--- config.mk ---
export PLATFORM = asap7
export DESIGN_NAME = arp_tx_sched
export DESIGN_NICKNAME = d
export VERILOG_FILES = /design/src/rtl/arp_tx_sched.sv
export SDC_FILE = /design/constraint.sdc
export NUM_CORES = 1
export LEC_CHECK = 0
export BUFFER_PORTS_ARGS = -buffer_cell BUFx2_ASAP7_75t_R
export CAP_MARGIN = 25
export CORE_MARGIN = 1
export CORE_UTILIZATION = 40
export CORNER = TC
export CTS_BUF_LIST = BUFx8_ASAP7_75t_R BUFx16f_ASAP7_75t_R
export DETAILED_ROUTE_END_ITERATION = 6
export SYNTH_ARGS = -nofsm -noshare
export SYNTH_HDL_FRONTEND = slang
export SYNTH_SLANG_ARGS = --single-unit
export TNS_END_PERCENT = 5
--- constraint.sdc ---
# times in ps, capacitances in fF
create_clock -name i_clk -period 400 [get_ports i_clk]
set_input_delay 20 -clock i_clk [delete_from_list [all_inputs] [get_ports i_clk]]
set_output_delay 20 -clock i_clk [all_outputs]
set_load 1 [all_outputs]
--- src/rtl/arp_tx_sched.sv ---
// arp_tx_sched: sequences the ARP header writer and the Ethernet transmit path.
//
// Queues ARP reply requests from the RX parser, programs the local IP into the writer
// on demand, and for each queued request drives one writer operation, waits for
// completion, then requests, holds and releases the transmit port. The writer never
// sees overlapping operations.
//
// Ports:
//   i_clk, i_rst_n                  clock, asynchronous active-low reset
//   i_req_valid/i_req_mac/i_req_ip  reply request from RX parser
//   o_req_ready                     queue not full
//   i_local_set/i_local_ip          local IP load request (rising edge) and value
//   o_wr_trig/o_wr_set_local        writer destination / local-IP trigger pulses
//   o_wr_mac/o_wr_ip                address buses to writer
//   i_wr_ready                      writer completion pulse
//   o_tx_req/i_tx_gnt/i_tx_done     transmit request handshake
//   o_busy, o_err, o_drop_cnt       status
//
// Optional feature macro: ARP_SCHED_DEDUP_EN discards pushes whose IP matches a queued
// or in-flight request (not counted as drops).

module arp_tx_sched #(
  parameter int unsigned FIFO_DEPTH = 4,
  parameter int unsigned WR_TIMEOUT = 64
) (
  input  logic        i_clk,
  input  logic        i_rst_n,
  input  logic        i_req_valid,
  input  logic [47:0] i_req_mac,
  input  logic [31:0] i_req_ip,
  output logic        o_req_ready,
  input  logic        i_local_set,
  input  logic [31:0] i_local_ip,
  output logic        o_wr_trig,
  output logic        o_wr_set_local,
  output logic [47:0] o_wr_mac,
  output logic [31:0] o_wr_ip,
  input  logic        i_wr_ready,
  output logic        o_tx_req,
  input  logic        i_tx_gnt,
  input  logic        i_tx_done,
  output logic        o_busy,
  output logic        o_err,
  output logic [7:0]  o_drop_cnt
);

  localparam int unsigned AW = (FIFO_DEPTH > 1) ? $clog2(FIFO_DEPTH) : 1;
  localparam int unsigned CW = $clog2(FIFO_DEPTH + 1);
  localparam int unsigned TW = $clog2(WR_TIMEOUT + 1);

  typedef enum logic [3:0] {
    StIdle, StLocTrig, StLocWait, StLoad, StDstTrig, StDstWait, StGap, StTxReq, StTxWait
  } state_e;

  state_e         state_q, state_d;
  logic [47:0]    fifo_mac_q [FIFO_DEPTH];
  logic [31:0]    fifo_ip_q  [FIFO_DEPTH];
  logic [AW-1:0]  wr_ptr_q, rd_ptr_q;
  logic [CW-1:0]  count_q, count_d;
  logic           req_ready_q;
  logic [7:0]     drop_q;
  logic           local_prev_q, local_pend_q, local_pend_d;
  logic [31:0]    local_ip_q;
  logic [TW-1:0]  tmo_q, tmo_d;
  logic           tmo_fire;
  logic           wr_trig_q, set_local_q, tx_req_q, busy_q, err_q;
  logic [47:0]    wr_mac_q;
  logic [31:0]    wr_ip_q;

  logic push, pop, drop, dup, local_rise, loc_enter;

  assign drop       = i_req_valid & ~req_ready_q;
  assign push       = i_req_valid & req_ready_q & ~dup;
  assign pop        = (state_q == StIdle) & ~local_pend_q & (count_q != '0);
  assign local_rise = i_local_set & ~local_prev_q;
  assign loc_enter  = (state_q == StIdle) & (state_d == StLocTrig);

`ifdef ARP_SCHED_DEDUP_EN
  logic inflight;
  assign inflight = (state_q == StLoad)    | (state_q == StDstTrig) | (state_q == StDstWait) |
                    (state_q == StGap)     | (state_q == StTxReq)   | (state_q == StTxWait);

  // An entry is valid when its distance from the read pointer is below the occupancy.
  always_comb begin
    logic [AW-1:0] offs;
    dup = 1'b0;
    for (int unsigned i = 0; i < FIFO_DEPTH; i++) begin
      offs = AW'(i) - rd_ptr_q;
      if ((CW'(offs) < count_q) && (fifo_ip_q[i] == i_req_ip)) dup = 1'b1;
    end
    if (inflight && (wr_ip_q == i_req_ip)) dup = 1'b1;
  end
`else
  assign dup = 1'b0;
`endif

  always_comb begin
    count_d = count_q;
    unique case ({push, pop})
      2'b10:   count_d = count_q + CW'(1);
      2'b01:   count_d = count_q - CW'(1);
      default: count_d = count_q;
    endcase
  end

  // Next state and writer timeout.
  always_comb begin
    state_d  = state_q;
    tmo_fire = 1'b0;
    unique case (state_q)
      StIdle: begin
        if (local_pend_q)          state_d = StLocTrig;
        else if (count_q != '0)    state_d = StLoad;
      end
      StLocTrig: state_d = StLocWait;
      StLocWait: begin
        if (i_wr_ready) state_d = StIdle;
        else if (tmo_q == TW'(WR_TIMEOUT - 1)) begin
          tmo_fire = 1'b1;
          state_d  = StIdle;
        end
      end
      StLoad:    state_d = StDstTrig;
      StDstTrig: state_d = StDstWait;
      StDstWait: begin
        if (i_wr_ready) state_d = StGap;
        else if (tmo_q == TW'(WR_TIMEOUT - 1)) begin
          // Request is abandoned; no transmit for it.
          tmo_fire = 1'b1;
          state_d  = StIdle;
        end
      end
      StGap:     state_d = StTxReq;
      StTxReq:   if (i_tx_gnt) state_d = StTxWait;
      StTxWait:  if (i_tx_done) state_d = StIdle;
      default:   state_d = StIdle;
    endcase
  end

  always_comb begin
    tmo_d = '0;
    if (((state_q == StLocWait) || (state_q == StDstWait)) && (state_d == state_q)) begin
      tmo_d = tmo_q + TW'(1);
    end
  end

  // A fresh edge wins over the clear so its IP is not lost.
  always_comb begin
    local_pend_d = local_pend_q;
    if (local_rise)     local_pend_d = 1'b1;
    else if (loc_enter) local_pend_d = 1'b0;
  end

  always_ff @(posedge i_clk or negedge i_rst_n) begin
    if (!i_rst_n) begin
      state_q      <= StIdle;
      wr_ptr_q     <= '0;
      rd_ptr_q     <= '0;
      count_q      <= '0;
      req_ready_q  <= 1'b1;
      drop_q       <= '0;
      local_prev_q <= 1'b0;
      local_pend_q <= 1'b0;
      local_ip_q   <= '0;
      tmo_q        <= '0;
      wr_trig_q    <= 1'b0;
      set_local_q  <= 1'b0;
      tx_req_q     <= 1'b0;
      busy_q       <= 1'b0;
      err_q        <= 1'b0;
      wr_mac_q     <= '0;
      wr_ip_q      <= '0;
      for (int i = 0; i < int'(FIFO_DEPTH); i++) begin
        fifo_mac_q[i] <= '0;
        fifo_ip_q[i]  <= '0;
      end
    end else begin
      state_q      <= state_d;
      count_q      <= count_d;
      req_ready_q  <= (count_d != CW'(FIFO_DEPTH));
      local_prev_q <= i_local_set;
      local_pend_q <= local_pend_d;
      tmo_q        <= tmo_d;
      wr_trig_q    <= (state_d == StDstTrig);
      set_local_q  <= (state_d == StLocTrig);
      tx_req_q     <= (state_d == StTxReq);
      busy_q       <= (state_d != StIdle);
      err_q        <= err_q | tmo_fire;
      if (local_rise) local_ip_q <= i_local_ip;
      if (drop && (drop_q != 8'hFF)) drop_q <= drop_q + 8'd1;
      if (push) begin
        fifo_mac_q[wr_ptr_q] <= i_req_mac;
        fifo_ip_q[wr_ptr_q]  <= i_req_ip;
        wr_ptr_q             <= wr_ptr_q + AW'(1);
      end
      // Pop coincides with IDLE -> LOAD; buses are stable before the trigger.
      if (pop) begin
        wr_mac_q <= fifo_mac_q[rd_ptr_q];
        wr_ip_q  <= fifo_ip_q[rd_ptr_q];
        rd_ptr_q <= rd_ptr_q + AW'(1);
      end else if (loc_enter) begin
        wr_ip_q  <= local_ip_q;
      end
    end
  end

  assign o_req_ready    = req_ready_q;
  assign o_wr_trig      = wr_trig_q;
  assign o_wr_set_local = set_local_q;
  assign o_wr_mac       = wr_mac_q;
  assign o_wr_ip        = wr_ip_q;
  assign o_tx_req       = tx_req_q;
  assign o_busy         = busy_q;
  assign o_err          = err_q;
  assign o_drop_cnt     = drop_q;

endmodule

==> results.sh <==
export IMPL_swShare_pct=35.7
export IMPL_p_comb_share_pct=46.4
export IMPL_seq_power_share_pct=39.3
export IMPL_p_int_mw=4.36
export IMPL_detail_route_antenna_nets=0
export IMPL_wl_m2_mm=2.95
export IMPL_holdBufCountCts=553
export IMPL_m3_usage_pct=19.8
export IMPL_fin_nets=3522
export IMPL_htree_levels=1
export IMPL_fp_dieW_microns=30.5
export IMPL_hold_end="fifo_mac_q[130]$_DFFE_PN0P_"
export IMPL_layout_common_cells="763 x BUFx2, 466 x DFFASRHQNx1, 466 x TIEHIx1, 388 x AO21x1, 309 x NOR2x1"
export IMPL_slew_headroom_pct=7.57
export IMPL_power_mw=6.79
export IMPL_drive_above_1_share_pct=34.6
export IMPL_antennaDiodeCount=0
export IMPL_die_area_sq_um=930
export IMPL_io_buffers=212
export IMPL_p_leak_nw=273
export IMPL_synth_area_sq_um=325
export IMPL_cts_setup_buffers=0
export IMPL_cts_sink_count=466
export IMPL_setup_viol=0
export IMPL_start_kind="register"
export IMPL_cts_tree="built"
export IMPL_holdCritPathClass="input port to register"
export IMPL_dpl_cell_area_sq_um=364
export IMPL_dr_wl_m3_mm=3.66
export IMPL_p_clk_share_pct=14.3
export IMPL_grt_use_m2_pct=24.7
export IMPL_m4_usage_pct=1.99
export IMPL_viasPerCell=6.63
export IMPL_hold_viol=0
export IMPL_clk_pin_slew_ps=22
export IMPL_layout_commonest_cell="BUFx2"
export IMPL_cts_buffers_inserted=27
export IMPL_switchingPower_mw=2.42
export IMPL_hold_path_depth=6
export IMPL_dp_hpwl_mm=4.56
export IMPL_overflow=0
export IMPL_area_growth_pct=27.6
export IMPL_start_util_pct=40.2
export IMPL_grt_max_degree=178
export IMPL_slew_violations=0
export IMPL_num_rows=105
export IMPL_max_freq_mhz=2750
export IMPL_crit_type="register to register"
export IMPL_crit_path_end_kind="register"
export IMPL_r2r_start="rd_ptr_q[1]$_DFFE_PN0P_"
export IMPL_dr_pass1_iters=4
export IMPL_grt_pass1_wl_mm=12.0
export IMPL_cp_startpoint="rd_ptr_q[1]$_DFFE_PN0P_"
export IMPL_clockRootBuffer="BUFx8"
export IMPL_synth_seq_cells=466
export IMPL_worstRegToRegCells=4
export IMPL_clock_path_buffers=3
export IMPL_hold_start="i_req_mac[34]"
export IMPL_cp_max_fo=177
export IMPL_grtUsageTotal_pct=9.77
export IMPL_gp_congestion=0.572
export IMPL_peakVddDrop_mv=6.13
export IMPL_cp_required_ps=489
export IMPL_clk_insertion_delay_late_ps=103
export IMPL_finClkSkew_ps=12.0
export IMPL_max_cap_violations=0
export IMPL_period_minus_slack_ps=363
export IMPL_fin_setup_tns_ps=0
export IMPL_arrival_ps=452
export IMPL_rsz0062_at_grt="false"
export IMPL_die_h_microns=30.5
export IMPL_synth_avg_cell_area_sq_um=0.145
export IMPL_status="completed"
export IMPL_core_sq_um=807
export IMPL_wl_mm=7.63
export IMPL_grt_busiest_layer="M2"
export IMPL_vias=24400
export IMPL_drt_first_iter_violations=623
export IMPL_dr_wl_m4_microns=873
export IMPL_worst_r2r_setup_slack_ps=37
export IMPL_synth_warning_count=1
export IMPL_pin_count=213
export IMPL_fin_area_sq_um=414
export IMPL_ys_types=27
export IMPL_rr_endpoint="o_wr_mac[39]$_DFFE_PN0P_"
export IMPL_period_share_pct=90.8
export IMPL_p_per_area_nw_per_um2=16400
export IMPL_seq_area_frac_synth_pct=54.4
export IMPL_drc=0
export IMPL_grt_pass1_vias=22500
export IMPL_drt_wirelength_per_cell_microns=2.07
export IMPL_netlist_instances=2244
export IMPL_tightest_slew_ps=296
==> routing by layer <==
metal  up-vias  part of all wire, %
M7           -                    0
M6           0                    0
M5           0                  2.0
M4         136                   11
M3        1581                   48
M2       13600                   39
M1        9128                    -
==> metrics by stage <==
step | worst slack, ps | hold WS (ps) | std cells | util [%]
floorplan | 105 | -6.67 | 2709 | -
global route | 45.0 | 0.185 | 3686 | 51.4
CTS | 68.7 | 0.150 | 3686 | 51.4
global placement | 81.5 | 26.8 | 3084 | 45.1
detailed placement | 79.4 | 27.2 | 3084 | 45.1
finish | 36.9 | 6.87 | 3686 | 51.4
==> power groups by stage <==
stage	clock network (mW)	registers [mW]	logic [mW]
final	0.969	2.67	3.15
after global routing	1.02	2.70	3.32
after CTS	0.985	2.67	3.14
after detailed placement	0	2.70	2.88
after global placement	0	2.69	2.86
after floorplan	0	2.64	2.44
==> area by class of cell <==
class	instances	area [sq um]
Tap cell	263	7.67
Multi-Input combinational cell	1323	124
Clock buffer	29	8.57
Timing Repair Buffer	821	63.1
Inverter	298	13.0
Fill cell	4174	392
Clock inverter	20	1.44
Sequential cell	466	177
Tie cell	466	20.4
==> cell usage after synthesis, drive strengths merged <==
master / instances / share of area, %
OR4: 8 / 0.26
TIEHI: 1 / 0.013
OA21: 53 / 1.7
AO221: 2 / 0.094
BUF: 156 / 3.5
AND5: 1 / 0.036
NAND2: 177 / 4.8
AO21: 389 / 10
XOR2: 1 / 0.049
XNOR2: 10 / 0.49
AND3: 22 / 0.59
NAND3: 2 / 0.099
AOI21: 2 / 0.072
OAI21: 2 / 0.072
OR3: 86 / 2.3
AND2: 55 / 1.5
DFFASRHQN: 466 / 54
OR5: 2 / 0.072
INV: 298 / 4.0
AND4: 9 / 0.28
OR2: 5 / 0.13
OA211: 188 / 6.8
NOR2: 309 / 8.3
==> sequential cells by signal (all words and copies together) (netlist names) <==
register,flops
o_wr_set_local,1
o_drop_cnt,8
local_pend_q,1
o_tx_req,1
o_wr_trig,1
o_req_ready,1
rd_ptr_q,2
o_wr_mac,48
local_ip_q,32
o_busy,1
fifo_mac_q,192
count_q,3
o_err,1
state_q,4
fifo_ip_q,128
tmo_q,7
o_wr_ip,32
wr_ptr_q,2
local_prev_q,1
==> worst max-delay path, stage by stage, from the launching register on <==
cell,delay [ps]
DFFASRHQNx1,69
BUFx10,55
OA211x2,102
OR3x1,33
OA21x2,19
==> how the worst max path moves through the flow <==
| stage | endpoint | cells after the start |
|---|---|---|
| final | o_wr_mac[39]$_DFFE_PN0P_ | 4 |
| after global routing | o_wr_mac[39]$_DFFE_PN0P_ | 4 |
| after CTS | o_wr_ip[16]$_DFFE_PN0P_ | 5 |
| after detailed placement | o_wr_ip[21]$_DFFE_PN0P_ | 5 |
| after global placement | o_wr_ip[25]$_DFFE_PN0P_ | 5 |
| after floorplan | o_busy$_DFF_PN0_ | 5 |
==> cell families (layout without fill, tap and decap cells) <==
family	count (synthesis)	in the layout	synth area share, %
xor gates and xnor gates	11	11	0.543
buffers and inverters	454	1168	7.52
DFF	466	466	54.4
and+or+nand+nor	676	676	18.4
other	1	466	0.0135
AOI/OAI and AO/OA	636	636	19.1
Power figures use the tool's default switching activity.
